The PDK used here is IHP SG13G2 with a modified .lib file: the timing, capacitance and power values were changed, while the .lef, .gds and wire RC files are unchanged. All results below are for the modified .lib, and differ from what the original PDK gives.

### config.mk
export PLATFORM = ihp-sg13g2
export DESIGN_NAME = led_frame_buffer
export DESIGN_NICKNAME = d
export VERILOG_FILES = /design/src/rtl/led_frame_buffer.sv
export SDC_FILE = /design/constraint.sdc
export NUM_CORES = 1
export LEC_CHECK = 0
export BUFFER_PORTS_ARGS = -buffer_cell sg13g2_buf_2
export CORE_ASPECT_RATIO = 1.4
export CORE_MARGIN = 18
export CORE_UTILIZATION = 50
export DETAILED_ROUTE_END_ITERATION = 7
export LIB_FILES = /design/modified/sg13g2_stdcell_typ_1p20V_25C.lib
export MAX_ROUTING_LAYER = Metal4
export PLACE_DENSITY = 0.7
export SYNTH_ARGS = -nofsm -noshare
export SYNTH_HDL_FRONTEND = slang
export SYNTH_SLANG_ARGS = --single-unit
### constraint.sdc
create_clock -name clk -period 4.46 [get_ports clk]
set_input_delay 0.223 -clock clk [delete_from_list [all_inputs] [get_ports clk]]
set_output_delay 0.223 -clock clk [all_outputs]
set_load 0.02 [all_outputs]
### src/rtl/led_frame_buffer.sv
// Double-buffered LED frame store: writer fills the back bank, bank swap deferred to the next frame boundary.
// Latency: accepted writes land in the back bank at the sampling edge; o_rows follows the bank select with no extra register stage.
// Backpressure: o_wr_ready low during CLEAR/PENDING; writes issued then are dropped and flagged on o_wr_err one cycle later.
module led_frame_buffer #(
    parameter int NUM_ROWS       = 4,
    parameter int NUM_ROWS_WIDTH = 2,
    parameter int NUM_COLS       = 8
) (
    input  logic                      clk,
    input  logic                      i_rst,
    input  logic                      i_wr_en,
    input  logic [NUM_ROWS_WIDTH-1:0] i_wr_row,
    input  logic [NUM_COLS-1:0]       i_wr_data,
    input  logic                      i_swap_req,
    input  logic                      i_clear,
    input  logic                      i_frame_start,
    output logic [NUM_COLS-1:0]       o_rows [0:NUM_ROWS-1],
    output logic                      o_wr_ready,
    output logic                      o_swap_pending,
    output logic                      o_swap_done,
    output logic                      o_wr_err
);

    typedef enum logic [1:0] {
        IDLE    = 2'd0,
        CLEAR   = 2'd1,
        PENDING = 2'd2
    } state_t;

    // Extra bit so NUM_ROWS itself is representable when it equals 2^NUM_ROWS_WIDTH.
    localparam logic [NUM_ROWS_WIDTH:0]   ROW_LIMIT = (NUM_ROWS_WIDTH+1)'(NUM_ROWS);
    localparam logic [NUM_ROWS_WIDTH-1:0] LAST_ROW  = NUM_ROWS_WIDTH'(NUM_ROWS - 1);

    state_t                    state;
    logic                      front_sel;   // 0: bank0 is displayed, 1: bank1 is displayed
    logic [NUM_ROWS_WIDTH-1:0] clr_cnt;

    logic [NUM_COLS-1:0] bank0 [0:NUM_ROWS-1];
    logic [NUM_COLS-1:0] bank1 [0:NUM_ROWS-1];

    logic                      wr_accept;
    logic                      bank_we;
    logic [NUM_ROWS_WIDTH-1:0] bank_addr;
    logic [NUM_COLS-1:0]       bank_dat;

    assign wr_accept = i_wr_en && ({1'b0, i_wr_row} < ROW_LIMIT) && (state == IDLE);

    // Back-bank write port: the clear sweep owns it in CLEAR, otherwise accepted writer data.
    always_comb begin
        bank_we   = 1'b0;
        bank_addr = i_wr_row;
        bank_dat  = i_wr_data;
        if (state == CLEAR) begin
            bank_we   = 1'b1;
            bank_addr = clr_cnt;
            bank_dat  = '0;
        end else if (wr_accept) begin
            bank_we = 1'b1;
        end
    end

    // Bank storage: only the bank not selected for display is ever written.
    always_ff @(posedge clk) begin
        if (i_rst) begin
            for (int r = 0; r < NUM_ROWS; r++) begin
                bank0[r] <= '0;
                bank1[r] <= '0;
            end
        end else if (bank_we) begin
            if (front_sel) begin
                bank0[bank_addr] <= bank_dat;
            end else begin
                bank1[bank_addr] <= bank_dat;
            end
        end
    end

    // Control FSM with registered status outputs; the bank toggle happens only on a frame boundary.
    always_ff @(posedge clk) begin
        if (i_rst) begin
            state          <= IDLE;
            clr_cnt        <= '0;
            front_sel      <= 1'b0;
            o_wr_ready     <= 1'b1;
            o_swap_pending <= 1'b0;
            o_swap_done    <= 1'b0;
            o_wr_err       <= 1'b0;
        end else begin
            o_swap_done <= 1'b0;
            o_wr_err    <= i_wr_en && !wr_accept;
            case (state)
                IDLE: begin
                    // Clear wins over a simultaneous swap request, which is dropped.
                    if (i_clear) begin
                        state      <= CLEAR;
                        clr_cnt    <= '0;
                        o_wr_ready <= 1'b0;
                    end else if (i_swap_req) begin
                        state          <= PENDING;
                        o_wr_ready     <= 1'b0;
                        o_swap_pending <= 1'b1;
                    end
                end
                CLEAR: begin
                    if (clr_cnt == LAST_ROW) begin
                        state      <= IDLE;
                        o_wr_ready <= 1'b1;
                    end else begin
                        clr_cnt <= clr_cnt + 1'b1;
                    end
                end
                PENDING: begin
                    if (i_frame_start) begin
                        front_sel      <= ~front_sel;
                        state          <= IDLE;
                        o_wr_ready     <= 1'b1;
                        o_swap_pending <= 1'b0;
                        o_swap_done    <= 1'b1;
                    end
                end
                default: begin
                    state          <= IDLE;
                    o_wr_ready     <= 1'b1;
                    o_swap_pending <= 1'b0;
                end
            endcase
        end
    end

    // Front bank presented continuously as the driver's row array.
    always_comb begin
        for (int r = 0; r < NUM_ROWS; r++) begin
            o_rows[r] = front_sel ? bank1[r] : bank0[r];
        end
    end

endmodule
### ihp-sg13g2_excerpts/config.mk
# Excerpt of ihp-sg13g2/config.mk
# The design's config.mk overrides what is set with ?=.
export DONT_USE_CELLS += \
sg13g2_lgcp_1 \
sg13g2_sighold \
sg13g2_slgcp_1 \
sg13g2_dfrbp_2
export IO_PLACER_V ?= Metal2
export IO_PLACER_H ?= Metal3
export MIN_ROUTING_LAYER    ?= Metal2
export MAX_ROUTING_LAYER    ?= Metal5
### ihp-sg13g2_excerpts/tech.lef
# Excerpt of ihp-sg13g2/lef/sg13g2_tech.lef
LAYER Metal2
  TYPE ROUTING ;
  DIRECTION VERTICAL ;
  PITCH 0.48 ;
  WIDTH 0.20 ;
END Metal2
LAYER Metal3
  TYPE ROUTING ;
  DIRECTION HORIZONTAL ;
  PITCH 0.42 ;
  WIDTH 0.20 ;
END Metal3
LAYER Metal4
  TYPE ROUTING ;
  DIRECTION VERTICAL ;
  PITCH 0.48 ;
  WIDTH 0.20 ;
END Metal4
LAYER Metal5
  TYPE ROUTING ;
  DIRECTION HORIZONTAL ;
  PITCH 0.42 ;
  WIDTH 0.20 ;
END Metal5
# Excerpt of ihp-sg13g2/lef/sg13g2_stdcell.lef
SITE CoreSite
  CLASS CORE ;
  SIZE 0.48 BY 3.78 ;
END CoreSite
### ihp-sg13g2_excerpts/setRC.tcl
# Excerpt of ihp-sg13g2/setRC.tcl
# kohm/um and pF/um, for estimates until the routed wires are extracted.
set_layer_rc -layer Metal2 -resistance 2.53519E-03 -capacitance 1.69121E-04
set_layer_rc -layer Metal3 -resistance 1.54329E-03 -capacitance 1.82832E-04
set_layer_rc -layer Metal4 -resistance 6.31424E-04 -capacitance 1.66454E-04
set_layer_rc -layer Metal5 -resistance 6.84051E-04 -capacitance 8.57431E-05
set_wire_rc -signal -resistance 2.07259E-03 -capacitance 1.73072E-04
set_wire_rc -clock -resistance 2.48603E-03 -capacitance 1.44812E-04
### ihp-sg13g2_excerpts/modified/cells.lib
/* modified .lib (not the original values) */
/* Excerpt of the modified library that the flow read. Cells: for some kinds of gate, the type with
   the most total area after synthesis of run 1. Some cells of the worst setup path after layout of
   run 1 are included. Delay tables are given for some arcs of that path, cut to the rows and
   columns near its slews and loads. Of an arc's conditions, only those that set its delay on the
   path are kept. Further tables are examples, with their first few index points only. Other cells,
   attributes and tables are omitted. */
/* /design/modified/sg13g2_stdcell_typ_1p20V_25C.lib (modified) */
library (sg13g2_stdcell_typ_1p20V_25C) {
  delay_model : table_lookup;
  capacitive_load_unit (1,pf);
  leakage_power_unit : "1pW";
  time_unit : "1ns";
  voltage_unit : "1V";
  nom_voltage : 1.2;
  power_lut_template (POWER_7x7ds1) {
    variable_1 : input_transition_time;
    variable_2 : total_output_net_capacitance;
  }
  lu_table_template (TIMING_DELAY_7x7ds1) {
    variable_1 : input_net_transition;
    variable_2 : total_output_net_capacitance;
  }
  power_lut_template (passive_POWER_7x1ds1) {
    variable_1 : input_transition_time;
  }
  cell (sg13g2_a21oi_1) {
    area : 9.072;
    cell_leakage_power : 81.2787;
    pin (Y) {
      direction : "output";
      function : "!((A1*A2)+B1)";
      max_capacitance : 0.3;
      timing () {
        related_pin : "A1";
        timing_sense : negative_unate;
        timing_type : combinational;
        cell_rise (TIMING_DELAY_7x7ds1) {
          index_1 ("0.0186, 0.0966, 0.174");
          index_2 ("0.001, 0.0234, 0.039");
          values ( \
            "0.0422192, 0.160833, 0.241862", \
            "0.065383, 0.190046, 0.271457", \
            "0.0780629, 0.214607, 0.297054" \
          );
        }
      }
    }
    pin (A1) {
      direction : "input";
      capacitance : 0.00464144;
    }
    pin (A2) {
      direction : "input";
      capacitance : 0.00469621;
    }
    pin (B1) {
      direction : "input";
      capacitance : 0.00443257;
    }
  }
  cell (sg13g2_and2_1) {
    area : 9.072;
    cell_leakage_power : 138.986;
    pin (X) {
      direction : "output";
      function : "(A*B)";
      max_capacitance : 0.3;
      timing () {
        related_pin : "A";
        timing_sense : positive_unate;
        timing_type : combinational;
        cell_rise (TIMING_DELAY_7x7ds1) {
          index_1 ("0.0186, 0.0966");
          index_2 ("0.001, 0.0234");
          values ( \
            "0.0656345, 0.133731", \
            "0.0975023, 0.166563" \
          );
        }
      }
    }
    pin (A) {
      direction : "input";
      capacitance : 0.00363586;
    }
    pin (B) {
      direction : "input";
      capacitance : 0.00362665;
    }
  }
  cell (sg13g2_buf_1) {
    area : 7.2576;
    cell_leakage_power : 91.5631;
    pin (X) {
      direction : "output";
      function : "A";
      max_capacitance : 0.3;
      timing () {
        related_pin : "A";
        timing_sense : positive_unate;
        timing_type : combinational;
        cell_rise (TIMING_DELAY_7x7ds1) {
          index_1 ("0.174, 0.3294");
          index_2 ("0.0234, 0.039, 0.0648, 0.108");
          values ( \
            "0.259584, 0.325801, 0.435144, 0.617807", \
            "0.30811, 0.374203, 0.483051, 0.6655" \
          );
        }
      }
    }
    pin (A) {
      direction : "input";
      capacitance : 0.00319138;
    }
  }
  cell (sg13g2_buf_2) {
    area : 9.072;
    pin (X) {
      direction : "output";
      function : "A";
      max_capacitance : 0.6;
      timing () {
        related_pin : "A";
        timing_sense : positive_unate;
        timing_type : combinational;
        cell_fall (TIMING_DELAY_7x7ds1) {
          index_1 ("0.0186, 0.0966");
          index_2 ("0.001, 0.0468, 0.078");
          values ( \
            "0.0927925, 0.186303, 0.239713", \
            "0.14794, 0.243426, 0.296965" \
          );
        }
      }
    }
    pin (A) {
      direction : "input";
      capacitance : 0.00369316;
    }
  }
  cell (sg13g2_dfrbpq_1) {
    area : 48.9888;
    cell_leakage_power : 347.151;
    pin (Q) {
      direction : "output";
      function : "IQ";
      max_capacitance : 0.3;
      timing () {
        related_pin : "CLK";
        timing_sense : non_unate;
        timing_type : rising_edge;
        cell_rise (TIMING_DELAY_7x7ds1) {
          index_1 ("0.0186, 0.0966, 0.174");
          index_2 ("0.0234, 0.039, 0.0648, 0.108");
          values ( \
            "0.292454, 0.349631, 0.444499, 0.602295", \
            "0.342807, 0.400137, 0.494533, 0.652432", \
            "0.37653, 0.433846, 0.528227, 0.686078" \
          );
        }
      }
    }
    pin (CLK) {
      direction : "input";
      capacitance : 0.00418222;
      internal_power () {
        rise_power (passive_POWER_7x1ds1) {
          index_1 ("0.0186, 0.0966, 0.174");
          values ( \
            "0.00927931, 0.00895482, 0.008977" \
          );
        }
      }
    }
    pin (D) {
      direction : "input";
      capacitance : 0.00214363;
    }
    pin (RESET_B) {
      direction : "input";
      capacitance : 0.00768086;
    }
    ff (IQ,IQN) {
      clear : "RESET_B'";
      clocked_on : "CLK";
      next_state : "D";
    }
  }
  cell (sg13g2_inv_1) {
    area : 5.4432;
    cell_leakage_power : 51.0326;
    pin (Y) {
      direction : "output";
      function : "!(A)";
      max_capacitance : 0.3;
      timing () {
        related_pin : "A";
        timing_sense : negative_unate;
        timing_type : combinational;
        cell_rise (TIMING_DELAY_7x7ds1) {
          index_1 ("0.0186, 0.0966");
          index_2 ("0.001, 0.0234, 0.039");
          values ( \
            "0.0255002, 0.105272, 0.15889", \
            "0.0493934, 0.15795, 0.213704" \
          );
        }
      }
    }
    pin (A) {
      direction : "input";
      capacitance : 0.0029248;
    }
  }
  cell (sg13g2_mux2_1) {
    area : 18.144;
    cell_leakage_power : 278.363;
    pin (X) {
      direction : "output";
      function : "(!S*A0)+(S*A1)";
      max_capacitance : 0.3;
      timing () {
        related_pin : "S";
        timing_sense : negative_unate;
        timing_type : combinational;
        when : "(A0 * !A1)";
        cell_fall (TIMING_DELAY_7x7ds1) {
          index_1 ("0.0966, 0.174, 0.3294");
          index_2 ("0.001, 0.0234");
          values ( \
            "0.199511, 0.276077", \
            "0.224189, 0.300617", \
            "0.259587, 0.336125" \
          );
        }
      }
      internal_power () {
        related_pin : "S";
        rise_power (POWER_7x7ds1) {
          index_1 ("0.0186, 0.0966");
          index_2 ("0.001, 0.0234, 0.039");
          values ( \
            "0.0058999, 0.00614729, 0.00616517", \
            "0.00584053, 0.00607537, 0.00611333" \
          );
        }
      }
    }
    pin (A0) {
      direction : "input";
      capacitance : 0.00278055;
    }
    pin (A1) {
      direction : "input";
      capacitance : 0.00288461;
    }
    pin (S) {
      direction : "input";
      capacitance : 0.00505031;
    }
  }
  cell (sg13g2_nand2_2) {
    area : 10.8864;
    cell_leakage_power : 150.959;
    pin (Y) {
      direction : "output";
      function : "!(A*B)";
      max_capacitance : 0.6;
      timing () {
        related_pin : "A";
        timing_sense : negative_unate;
        timing_type : combinational;
        cell_rise (TIMING_DELAY_7x7ds1) {
          index_1 ("0.0186, 0.0966, 0.174");
          index_2 ("0.001, 0.0468, 0.078");
          values ( \
            "0.0222848, 0.0944955, 0.141772", \
            "0.0424794, 0.140994, 0.189911", \
            "0.0522369, 0.17763, 0.232337" \
          );
        }
      }
    }
    pin (A) {
      direction : "input";
      capacitance : 0.00849926;
    }
    pin (B) {
      direction : "input";
      capacitance : 0.00868396;
    }
  }
  cell (sg13g2_nor2b_1) {
    area : 9.072;
    cell_leakage_power : 106.812;
    pin (Y) {
      direction : "output";
      function : "!(A+!B_N)";
      max_capacitance : 0.3;
      timing () {
        related_pin : "A";
        timing_sense : negative_unate;
        timing_type : combinational;
        cell_rise (TIMING_DELAY_7x7ds1) {
          index_1 ("0.0186, 0.0966, 0.174");
          index_2 ("0.001, 0.0234, 0.039");
          values ( \
            "0.0469783, 0.223557, 0.34348", \
            "0.077478, 0.270469, 0.390545", \
            "0.0939197, 0.314947, 0.436917" \
          );
        }
      }
      internal_power () {
        related_pin : "B_N";
        rise_power (POWER_7x7ds1) {
          index_1 ("0.0186, 0.0966, 0.174");
          index_2 ("0.001, 0.0234");
          values ( \
            "0.00253219, 0.00262926", \
            "0.00247437, 0.00259861", \
            "0.00245501, 0.00256913" \
          );
        }
      }
    }
    pin (A) {
      direction : "input";
      capacitance : 0.00374205;
    }
    pin (B_N) {
      direction : "input";
      capacitance : 0.00290039;
    }
  }
  cell (sg13g2_o21ai_1) {
    area : 9.072;
    cell_leakage_power : 113.976;
    pin (Y) {
      direction : "output";
      function : "!((A1+A2)*B1)";
      max_capacitance : 0.3;
      timing () {
        related_pin : "A1";
        timing_sense : negative_unate;
        timing_type : combinational;
        cell_rise (TIMING_DELAY_7x7ds1) {
          index_1 ("0.0186, 0.0966");
          index_2 ("0.001, 0.0234, 0.039");
          values ( \
            "0.0594889, 0.199028, 0.294576", \
            "0.08486, 0.227868, 0.323668" \
          );
        }
      }
    }
    pin (A1) {
      direction : "input";
      capacitance : 0.0034727;
    }
    pin (A2) {
      direction : "input";
      capacitance : 0.00344082;
    }
    pin (B1) {
      direction : "input";
      capacitance : 0.00330592;
    }
  }
  cell (sg13g2_tiehi) {
    area : 7.2576;
    cell_leakage_power : 46.4529;
    pin (L_HI) {
      direction : "output";
      function : "1";
    }
  }
  cell (sg13g2_xnor2_1) {
    area : 14.5152;
    cell_leakage_power : 130.494;
    pin (Y) {
      direction : "output";
      function : "!(A^B)";
      max_capacitance : 0.3;
      timing () {
        related_pin : "A";
        timing_sense : non_unate;
        timing_type : combinational;
        cell_rise (TIMING_DELAY_7x7ds1) {
          index_1 ("0.0186, 0.0966, 0.174");
          index_2 ("0.001, 0.0234, 0.039");
          values ( \
            "0.0478686, 0.164045, 0.243185", \
            "0.0721053, 0.192353, 0.271814", \
            "0.0871615, 0.216803, 0.29695" \
          );
        }
      }
    }
    pin (A) {
      direction : "input";
      capacitance : 0.00775807;
    }
    pin (B) {
      direction : "input";
      capacitance : 0.00702187;
    }
  }
}
Results with the modified .lib:
Word level (Yosys, flattened, before mapping)
Memories as Yosys holds them, arrays and structs flattened.
Cells that the tools add are included.
{"block": "op_classes", "n_addsub": 1, "multipliers": 0, "div_mod_pow": 0, "magnitude_cmp": 0, "eq_ne": 10, "shift": 0, "mux": 42, "bitwise_logic": 3, "reduce_logical": 12}
{"op": "8-bit 2-to-1 mux", "count": 7}
{"op": "1-bit 2-to-1 mux", "count": 22}
{"op": "2-bit 2-to-1 mux", "count": 9}
{"op": "8-bit OR reduction", "count": 2}
{"op": "2-bit != test (second input constant)", "count": 5}
{"op": "1-bit case mux with 3 select lines", "count": 2}
{"op": "2-bit case mux with 3 select lines", "count": 1}
{"op": "3-bit AND reduction", "count": 2}
{"op": "2-bit == test (second input constant)", "count": 2}
{"op": "2-bit case mux with 2 select lines", "count": 1}
{"op": "4-bit AND reduction", "count": 1}
{"op": "3-bit != test (second input constant)", "count": 1}
{"op": "1-bit NOT", "count": 3}
{"op": "2-bit by 1-bit adder with 2-bit output (second input constant)", "count": 1}
{"op": "2-bit by 1-bit == test with 1-bit output (second input constant)", "count": 1}
{"op": "1-bit logical AND", "count": 2}
{"op": "2-bit zero test", "count": 1}
{"op": "2-bit by 1-bit != test with 1-bit output (second input constant)", "count": 1}
{"op": "2-bit AND reduction", "count": 1}
{"op": "2-bit nonzero test", "count": 1}
{"op": "2-bit OR reduction", "count": 1}
{"op": "1-bit zero test", "count": 1}
{"block": "word_totals", "reg_bits": 9, "latch_bits": 0, "ramBits": 64, "rom_bits": 0, "in_bits": 16, "output_inout_bits": 36, "word_cells": 77, "mem_count": 2}
{"name": "bank0", "words": 4, "width": 8, "rd": 4, "rd_ports_with_merged_regs": 0, "write_ports": 4, "line": "38", "text": "logic [NUM_COLS-1:0] bank0 [0:NUM_ROWS-1];"}
{"name": "bank1", "words": 4, "width": 8, "rd": 4, "rd_ports_with_merged_regs": 0, "write_ports": 4, "line": "39", "text": "logic [NUM_COLS-1:0] bank1 [0:NUM_ROWS-1];"}

Logic depth before layout (Yosys ltp)
Gate-level depths: netlist of run 1.
{"block": "depth", "word_depth": 9, "mapped_depth": 6, "depth_no_buf": 4}

Worst setup path after synthesis of run 1
Ideal clock, no wire load.
{"block": "synth_path", "path_kind": "reg-to-reg", "from": "reg state[0]", "to": "mem bank0[3][0]", "arrival_time_ns": 1.343, "setup_slack_ns": 2.952, "path_stages_with_launch": 6, "period_less_slack_ns": 1.508, "path_cell_list": "dfrbpq_1 > buf_8 > nor2_2 > nor3_2 > nor2b_2 > mux2_1"}
{"item": "start, declared", "line": "34", "text": "state_t state;"}
{"item": "start signal, assigned", "line": "81", "text": "state <= IDLE;"}
{"item": "start signal, assigned", "line": "95", "text": "state <= CLEAR;"}
{"item": "start signal, assigned", "line": "99", "text": "state <= PENDING;"}
{"item": "end, declared", "line": "38"}

Cells and area after synthesis of run 1, for the excerpt's cell types
{"cell": "dfrbpq_1", "count": 73, "area_um2": 3576.2}
{"cell": "mux2_1", "count": 100, "area_um2": 1814.4}
{"cell": "nor2b_1", "count": 70, "area_um2": 635.0}
{"cell": "buf_1", "count": 13, "area_um2": 94.3}
{"cell": "and2_1", "count": 10, "area_um2": 90.7}
{"cell": "nand2_2", "count": 6, "area_um2": 65.3}
{"cell": "o21ai_1", "count": 6, "area_um2": 54.4}
{"cell": "inv_1", "count": 6, "area_um2": 32.7}
{"cell": "a21oi_1", "count": 3, "area_um2": 27.2}
{"cell": "xnor2_1", "count": 1, "area_um2": 14.5}
{"cell": "tiehi", "count": 1, "area_um2": 7.3}
{"cell": "types not in the excerpt (12)", "count": 30, "area_um2": 322.9}
{"cell": "all cells", "count": 319, "area_um2": 6735.0}

Cell delays on the worst setup path of the routed design of run 1
Loads are pin plus wire capacitance. Wire resistance can move a delay away from a plain table lookup.
{"block": "layout_launch", "path_kind": "reg-to-output", "launch_clock_arrival_ns": 0.6377}
{"cell": "dfrbpq_1", "arc": "CLK to Q", "edge_in_out": "rise to rise", "wire_delay_in_ns": 0.0000, "input_slew_ns": 0.0666, "fanout": 8, "load_cap_pF": 0.0469, "cell_delay_ns": 0.4095}
{"cell": "buf_1", "arc": "A to X", "edge_in_out": "rise to rise", "wire_delay_in_ns": 0.0002, "input_slew_ns": 0.2567, "fanout": 5, "load_cap_pF": 0.0273, "cell_delay_ns": 0.3020}
{"cell": "buf_1", "arc": "A to X", "edge_in_out": "rise to rise", "wire_delay_in_ns": 0.0002, "input_slew_ns": 0.1802, "fanout": 6, "load_cap_pF": 0.0430, "cell_delay_ns": 0.3438}
{"cell": "buf_1", "arc": "A to X", "edge_in_out": "rise to rise", "wire_delay_in_ns": 0.0013, "input_slew_ns": 0.2743, "fanout": 8, "load_cap_pF": 0.0515, "cell_delay_ns": 0.4092}
{"cell": "mux2_1", "arc": "S to X", "edge_in_out": "rise to fall", "wire_delay_in_ns": 0.0011, "input_slew_ns": 0.3265, "fanout": 1, "load_cap_pF": 0.0057, "cell_delay_ns": 0.2749}
{"cell": "buf_2", "arc": "A to X", "edge_in_out": "fall to fall", "wire_delay_in_ns": 0.0000, "input_slew_ns": 0.0487, "fanout": 1, "load_cap_pF": 0.0222, "cell_delay_ns": 0.1576}
{"block": "layout_capture", "arrival_time_ns": 2.5378, "t_required_ns": 4.2370, "setup_slack_ns": 1.6992}

Results with the modified .lib:
==> impl_metrics.py, run 1 <==
metrics = {
    "sta": {
        "rsz0062_at_grt": "no",
        "report.final.setup_viol": 0,
        "drv_fanout": 1,
        "fin_crit_sh": 0.6190,
        "drv_slew": 0,
        "fmax_mhz": 362.2,
        "fin_hold_ws_ps": 53.67,
        "worst_slew_pin_slew_ps": 390.1,
        "setup_tns_ps": 0,
        "final-hold-violation-count": 0,
        "finalWorstSetupSlack_ps": 1699,
        "finClkSkew_ps": 7.919,
        "slew_headroom": 0.8444,
        "min_period_ps": 2761,
    },
    "die": {
        "die_x_microns": 134.1,
        "coreArea_sq_um": 13260,
        "dieArea_sq_um": 23240,
        "start_util": 0.5079,
        "io_pins": 52,
        "tapCellCount": 0,
        "row_count": 36,
        "die_h_microns": 173.3,
    },
    "detailed_routing": {
        "drc": 0,
        "wl_microns": 11500,
        "firstDrtPassIters": 4,
        "avgRoutedWirePerCell_microns": 24.16,
        "num_vias": 2564,
        "via_per_inst": 5.387,
        "ant_nets": 0,
        "drtIter0Drc": 104,
    },
    "pwr": {
        "pwr-share-comb": 0.068,
        "leakagePower_uw": 0.2953,
        "p_sw_uw": 297.0,
        "p_sw_frac": 0.2358,
        "power.density_cell_area_nw_per_um2": 151.9,
        "vdd_drop_max_mv": 1.137,
        "clkPwrFrac": 0.326,
        "internal-power_uw": 962.3,
        "seq_power_share": 0.606,
    },
    "clock_network": {
        "cts_resized": 0,
        "clkLatencyLatePin_ps": 640,
        "cts_buffers": 17,
        "cts_htree_levels": 4,
        "cts_sinks": 73,
        "clk_pin_slew_ps": 70,
        "cts-root-buf": "buf_4",
        "clockBufferDepth": 2,
        "cts_tree": "built",
    },
    "cells_and_area": {
        "stdcell_count": 476,
        "drive_gt1_frac": 0.1849,
        "antennaDiodeCount": 0,
        "final_nets": 487,
        "fin_area_sq_um": 8290,
        "area_delta_synth_final_pct": 23.09,
    },
    "critical_path": {
        "end_kind": "output pin",
        "crit_arrival_ps": 2540,
        "start_kind": "flip-flop",
        "worstSetupPathType": "reg -> out",
        "path_max_fanout": 8,
        "ff2ff_setup_slack_ps": 2420,
        "critPathRequiredTime_ps": 4240,
    },
    "synthesis": {
        "netlist_area_sq_um": 6735,
        "synth_cells": 319,
        "synth_comb_area_leader": "multiplexers",
        "ys_types": 23,
        "synth_simple_gate_area_frac": 0.1503,
        "synthTopCellsByArea": "dfrbpq_1 53%, mux2_1 27%, nor2b_1 9.4%",
        "synthMuxAreaShare": 0.2724,
        "avgSynthCellArea_sq_um": 21.11,
        "yosys_warnings": 1,
        "synth_compound_area_frac": 0.01723,
        "synth_top_area_frac": 0.5310,
        "synth-xor-area-share": 0.002155,
        "yosysTopAreaCell": "dfrbpq_1",
        "seq_area_frac_synth": 0.5310,
        "ys_ff_latch": 73,
    },
    "placed_design": {
        "placed_cell_area_sq_um": 7704,
        "place.port_buffers": 51,
        "pre_cts_slack_ps": 2339,
        "dp.cells": 444,
        "place_hpwl_microns": 8458,
        "place_congestion": 0.6970,
    },
    "run": {
        "maxCapViolCount": 0,
    },
    "worst_hold_path": {
        "worstHoldPathType": "in -> reg",
    },
    "grt": {
        "overflow": 0,
        "grt_max_degree": 17,
        "grt_first_pass_wirelength_microns": 18180,
        "grt_usage": 0.09977,
        "antenna_found_initial": 0,
        "grt_pass1_vias": 2817,
    },
    "status": {
        "status": "finished, violations left",
        "violations": "max-fanout violations",
    },
}
## worst paths after layout
kind / startpoint / end / cells past startpoint
hold / removal: i_wr_data[6] / bank1[1][6] / 3
setup / recovery: front_sel / o_rows[3] / 5
setup reg to reg: state[1] / state[1] / 5
hold reg to reg: o_wr_ready / o_wr_ready / 2
## worst max-delay path: stages, from the launching register on
cell      delay (ps)
dfrbpq_1         410
buf_1            300
buf_1            340
buf_1            410
mux2_1           270
buf_2            160
## registers in the layout, summed over array words and instances (netlist names)
name and flops:
bank0 32, bank1 32, clr_cnt 2, state 2, front_sel 1, o_swap_done 1
o_swap_pending 1, o_wr_err 1, o_wr_ready 1
## final cells by class
class | count | area (sq um)
Inverter | 6 | 32.66
Multi-Input combinational cell | 224 | 2977
Timing Repair Buffer | 76 | 718.5
Tie cell | 73 | 529.8
Clock buffer | 24 | 455.4
Fill cell | 657 | 4970
Sequential cell | 73 | 3576
## cells in the mapped netlist, drive strengths merged
master,number
a21o,1
a21oi,3
a22oi,2
and2,10
buf,15
dfrbpq,73
inv,6
mux2,101
nand2,9
nand2b,4
nor2,10
nor2b,71
nor3,6
o21ai,6
tiehi,1
xnor2,1
## power groups by stage
stage / logic, uW / registers (uW) / clock network, uW
6_report: 85.4 / 763 / 411
5_1_grt: 94.2 / 764 / 448
4_1_cts: 84.9 / 763 / 418
3_5_place_dp: 82.0 / 779 / 0
3_3_place_gp: 81.1 / 778 / 0
2_1_floorplan: 61.3 / 777 / 0
## placed cells by master, fill, tap and decap left out, drive strengths merged, types with 3 or more instances in the layout
cell type | Yosys | final
a21oi | 3 | 3
and2 | 10 | 10
buf | 15 | 92
dfrbpq | 73 | 73
dlygate4sd3 | 0 | 8
inv | 6 | 6
mux2 | 101 | 101
nand2 | 9 | 9
nand2b | 4 | 4
nor2 | 10 | 10
nor2b | 71 | 71
nor3 | 6 | 6
o21ai | 6 | 6
tiehi | 1 | 73
## repair_timing
item	in CTS	in global routing
hold buffers	8	0
hold endpoints to repair	8	0
setup buffers	0	0
## cells by family after synthesis
| logic type | Yosys count |
|---|---|
| xor gates and xnor gates | 1 |
| and+or+nand+nor | 110 |
| AOI/OAI and AO/OA | 12 |
| buffers and inverters | 21 |
| other | 1 |
| muxes | 101 |
| DFF | 73 |
## per-layer routing
metal   wire (microns)  track usage  up-vias
Metal1               -            -     1379
Metal2            6058       0.1775     1159
Metal3            5288       0.1171       26
Metal4             152            0        0
Metal5               0            -        -
## through the flow
step,power (uW),util
6_report,1260,0.6252
5_1_grt,1306,0.6252
4_1_cts,1266,0.6252
3_5_place_dp,860.7,0.5810
3_3_place_gp,859.4,0.5810
2_1_floorplan,838.4,-
Note: power is estimated with default switching activity, not from simulation.
==> run 2, diff against run 1 <==
==> constraint.sdc (replaced) <==
create_clock -name clk -period 2.7 [get_ports clk]
set_input_delay 0.135 -clock clk [delete_from_list [all_inputs] [get_ports clk]]
set_output_delay 0.135 -clock clk [all_outputs]
set_load 0.02 [all_outputs]
Results with the modified .lib:
==> run 2 against run 1 <==
The run still ends with max-fanout violations unresolved. Clock skew shrank 2.2 ps. Non-clock buffer count grew 13. Power grew 66%. Critical path type unchanged. Critical endpoint is now o_rows[1]. Largest cell class unchanged. Largest power group unchanged.
==> impl_metrics.py, run 2 (synthesis results as in run 1) <==
metrics = {
    "status": {
        "status": "finished, violations left",
        "violations": "max-fanout violations",
    },
    "placed_design": {
        "place_congestion": 0.7019,
        "place.port_buffers": 51,
        "dp.cells": 447,
        "place_hpwl_microns": 8418,
    },
    "grt": {
        "grt_max_degree": 17,
        "overflow": 0,
        "grt_first_pass_wirelength_microns": 19080,
        "grt_pass1_vias": 2797,
        "antenna_found_initial": 0,
        "grt_usage": 0.1050,
    },
    "cells_and_area": {
        "antennaDiodeCount": 0,
        "multi_input_area_sq_um": 2977,
        "reg_top3": "bank0: 32 flops, bank1: 32 flops",
        "seqCellArea_sq_um": 3576,
        "final_nets": 500,
        "layout_commonest_cell": "mux2_1",
        "fill_cells": 657,
        "area_delta_synth_final_pct": 25.86,
        "stdcell_count": 489,
        "drive_gt1_frac": 0.1820,
        "layout_common_cells": "100 x mux2_1, 73 x dfrbpq_1, 73 x tiehi, 70 x nor2b_1, 60 x buf_2",
    },
    "clock_network": {
        "cts_buffers": 17,
        "post-cts-setup-buffers": 0,
        "clockBufferDepth": 2,
        "cts_tree": "built",
        "clk_pin_slew_ps": 70,
        "cts_sinks": 73,
        "cts_htree_levels": 4,
        "clkLatencyLatePin_ps": 630,
        "cts-root-buf": "buf_4",
    },
    "detailed_routing": {
        "num_vias": 2543,
        "via_per_inst": 5.200,
        "ant_nets": 0,
        "wl_microns": 11900,
        "drc": 0,
        "drtIter0Drc": 109,
        "firstDrtPassIters": 4,
        "avgRoutedWirePerCell_microns": 24.33,
    },
    "sta": {
        "worst_slew_pin_slew_ps": 451.3,
        "slew_headroom": 0.8200,
        "min_period_ps": 2373,
        "final-hold-violation-count": 0,
        "fmax_mhz": 421.5,
        "fin_hold_ws_ps": 146.5,
        "rsz0062_at_grt": "no",
        "finClkSkew_ps": 5.674,
        "fin_crit_sh": 0.8787,
        "report.final.setup_viol": 0,
        "drv_slew": 0,
        "setup_tns_ps": 0,
        "drv_fanout": 1,
    },
    "critical_path": {
        "end_kind": "output pin",
        "path_max_fanout": 8,
        "crit_arrival_ps": 2240,
        "start_kind": "flip-flop",
        "cp_slowest_cell": "dfrbpq_1",
        "worstSetupPathType": "reg -> out",
        "crit_chain": "buf_2 -> buf_1 -> mux2_1 -> buf_2",
        "critPathRequiredTime_ps": 2570,
        "cpPeakStageDelay_ps": 440,
        "r2r_cells": 5,
        "cp_common_cell": "buf_2",
    },
    "pwr": {
        "leakagePower_uw": 0.2860,
        "power.density_cell_area_nw_per_um2": 246.3,
        "vdd_drop_max_mv": 1.699,
    },
    "run": {
        "maxCapViolCount": 0,
    },
    "worst_hold_path": {
        "worstHoldPathType": "in -> reg",
        "min_path_cells": 5,
    },
    "die": {
        "io_pins": 52,
        "die_h_microns": 173.3,
        "dieArea_sq_um": 23240,
        "die_x_microns": 134.1,
        "tapCellCount": 0,
        "start_util": 0.5079,
        "coreArea_sq_um": 13260,
        "row_count": 36,
    },
}
-- run 2: changes by cell type in the layout (fill, tap and decap cells not counted) --
| cell | before | now |
|---|---|---|
| buf_1 | 16 | 18 |
| buf_2 | 59 | 60 |
| dlygate4sd3_1 | 8 | 18 |
-- run 2: worst max-delay path, delay by kind of cell, from the launching register on --
kind     cells  cell delay (ps)
flops        1              440
mux          1              270
buf+inv      3              890
-- run 2: final cells by class --
type,instances,share of cell area
clock buffers,24,0.05372
inverters,6,0.003853
flip-flops and latches,73,0.4219
repair buffers,89,0.1068
tie cells,73,0.06250
multi-input cells,224,0.3512
-- run 2: worst paths after layout --
| path | start | slack [ps] | endpoint |
|---|---|---|---|
| setup / recovery | front_sel | 330 | o_rows[1] |
| hold / removal | i_wr_row[1] | 150 | bank0[3][3] |
| setup reg to reg | state[1] | 410 | state[1] |
| hold reg to reg | o_wr_ready | 420 | o_wr_ready |
-- run 2: where the power goes --
part           internal [uW]  switching (uW)  total (uW)
combinational           52.0            95.7         148
sequential              1250            14.6        1260
clock                    295             383         678
total                   1590             493        2090
-- run 2: metrics by stage --
step | utilization | power (uW) | cell area (sq um) | setup slack [ps]
after detailed placement | 0.5826 | 1423 | 7726 | 834.0
final | 0.6393 | 2088 | 8477 | 327.5
after global routing | 0.6393 | 2169 | 8477 | 148.7
after CTS | 0.6379 | 2105 | 8459 | 121.9
after global placement | 0.5826 | 1420 | 7726 | 841.3
after floorplan | - | 1385 | 7258 | 1192
-- run 2: timing repair --
action / CTS / global route
hold buffers: 17 / 1
hold endpoints to repair: 50 / 1
gates resized for setup: 0 / 1
endpoints found under the setup margin: 0 / 3
-- run 2: routing by layer --
layer   vias up  part of all wire  routed length, microns  track usage
Metal1     1402                 -                       -            -
Metal2     1100              0.56                    6676       0.2022
Metal3       41              0.41                    4919       0.1111
Metal4        0             0.025                     302            0
Metal5        -                 0                       0            -
==> run 3, diff against run 2 <==
==> constraint.sdc (replaced) <==
create_clock -name clk -period 2.7 [get_ports clk]
set_input_delay 0.135 -clock clk [delete_from_list [all_inputs] [get_ports clk]]
set_output_delay 0.135 -clock clk [all_outputs]
set_load 0.05 [all_outputs]
Results with the modified .lib:
==> run 3 against run 2 <==
The run still ends with max-fanout violations unresolved. Setup slack lost 47 ps. Combinational power grew 5%. Clock-buffer cell count stayed put. Hold slack better by 6.7 ps. Sequential share of layout area is essentially flat. Largest cell class unchanged. Largest power group unchanged. Highest routed layer unchanged.
==> impl_metrics.py, run 3 (synthesis results as in run 1) <==
metrics = {
    "clock_network": {
        "cts_htree_levels": 4,
        "clkLatencyLatePin_ps": 630,
        "cts_buffers": 17,
        "cts_tree": "built",
        "clk_pin_slew_ps": 70,
        "cts-root-buf": "buf_4",
        "cts_sinks": 73,
        "clockBufferDepth": 2,
        "post-cts-setup-buffers": 0,
    },
    "detailed_routing": {
        "via_per_inst": 5.252,
        "drc": 0,
        "drtIter0Drc": 92,
        "highest_layer": "Metal4",
        "wl_metal3_microns": 5001,
        "ant_nets": 0,
        "avgRoutedWirePerCell_microns": 24.25,
        "firstDrtPassIters": 4,
        "num_vias": 2568,
        "wl_microns": 11860,
        "wl_metal2_microns": 6532,
        "route.metal4.wl_microns": 327,
    },
    "die": {
        "die_h_microns": 173.3,
        "tapCellCount": 0,
        "die_x_microns": 134.1,
        "io_pins": 52,
        "start_util": 0.5079,
        "coreArea_sq_um": 13260,
        "row_count": 36,
        "dieArea_sq_um": 23240,
    },
    "grt": {
        "grt_usage": 0.1034,
        "grt_max_degree": 17,
        "overflow": 0,
        "antenna_found_initial": 0,
        "grt_first_pass_wirelength_microns": 18800,
        "grt_pass1_vias": 2825,
    },
    "sta": {
        "drv_fanout": 1,
        "drv_slew": 0,
        "finClkSkew_ps": 4.694,
        "rsz0062_at_grt": "no",
        "fin_hold_ws_ps": 153.2,
        "fmax_mhz": 413.3,
        "report.final.setup_viol": 0,
        "fin_crit_sh": 0.8961,
        "finalWorstSetupSlack_ps": 280.4,
        "final-hold-violation-count": 0,
        "slew_headroom": 0.8416,
        "setup_tns_ps": 0,
        "min_period_ps": 2420,
        "worst_slew_pin_slew_ps": 397.1,
    },
    "run": {
        "maxCapViolCount": 0,
    },
    "critical_path": {
        "crit_arrival_ps": 2280,
        "worstSetupPathType": "reg -> out",
        "start_kind": "flip-flop",
        "critPathRequiredTime_ps": 2570,
        "end_kind": "output pin",
        "path_max_fanout": 8,
    },
    "pwr": {
        "clkPwrFrac": 0.323,
        "power.density_cell_area_nw_per_um2": 247.0,
        "internal-power_uw": 1594,
        "leakagePower_uw": 0.2870,
        "seq_power_share": 0.603,
        "p_sw_uw": 497.2,
        "pwr-share-comb": 0.074,
        "vdd_drop_max_mv": 1.569,
        "p_sw_frac": 0.2377,
    },
    "cells_and_area": {
        "layout_commonest_cell": "mux2_1",
        "area_delta_synth_final_pct": 25.73,
        "final_nets": 500,
        "drive_gt1_frac": 0.1820,
        "reg_top3": "bank0: 32 flops, bank1: 32 flops",
        "stdcell_count": 489,
        "antennaDiodeCount": 0,
        "layout_common_cells": "100 x mux2_1, 73 x dfrbpq_1, 73 x tiehi, 70 x nor2b_1, 60 x buf_2",
    },
    "worst_hold_path": {
        "worstHoldPathType": "in -> reg",
    },
    "placed_design": {
        "place_hpwl_microns": 8549,
        "place.port_buffers": 51,
        "dp.cells": 448,
        "pre_cts_slack_ps": 798.9,
        "place_congestion": 0.6939,
    },
    "status": {
        "status": "finished, violations left",
        "violations": "max-fanout violations",
    },
}
## run 3: cell types whose count changed in the layout (fill, tap and decap cells not counted)
| cell | change |
|---|---|
| dlygate4sd3_1 | -1 |
| buf_1 | +1 |
## run 3: per-layer routing
metal,vias to the layer above,global-route usage
Metal4,0,0.001769
Metal5,-,-
Metal1,1401,-
Metal2,1116,0.1918
Metal3,51,0.1139
## run 3: power groups by stage
| stage | sequential (uW) | clock [uW] | combinational, uW |
|---|---|---|---|
| final | 1260 | 675 | 156 |
| after floorplan | 1290 | 0 | 104 |
| after global placement | 1290 | 0 | 141 |
| after CTS | 1260 | 698 | 154 |
| after global routing | 1260 | 742 | 171 |
| after detailed placement | 1290 | 0 | 144 |
## run 3: cell type report
cell class                      count  area (sq um)
Clock buffer                       24         455.4
Fill cell                         662          4792
Inverter                            6         32.66
Multi-Input combinational cell    224          2977
Sequential cell                    73          3576
Tie cell                           73         529.8
Timing Repair Buffer               89         896.3
## run 3: per-stage QoR
stage	power (uW)	cell area [sq um]	util
detailed placement	1430	7733	0.5832
global route	2175	8468	0.6386
floorplan	1392	7258	-
finish	2092	8468	0.6386
global placement	1427	7733	0.5832
CTS	2113	8466	0.6385
## run 3: worst max-delay path, cell delays in order, from the launching register on
cell      delay (ps)
dfrbpq_1         430
buf_2            360
buf_1            370
mux2_1           270
buf_2            220
## run 3: final timing paths
path	startpoint	slack (ps)	endpoint	cells after the start
worst min-delay path	i_wr_row[1]	150	bank0[3][3]	5
worst max-delay path	front_sel	280	o_rows[3]	4
worst max register to register	state[1]	580	state[1]	6
worst min register to register	o_wr_ready	420	o_wr_ready	2
## run 3: repair_timing
| item | CTS | global route |
|---|---|---|
| hold buffers | 17 | 0 |
| endpoints found under the hold margin | 66 | 0 |
| gates resized for setup | 0 | 1 |
| setup endpoints to repair | 0 | 8 |
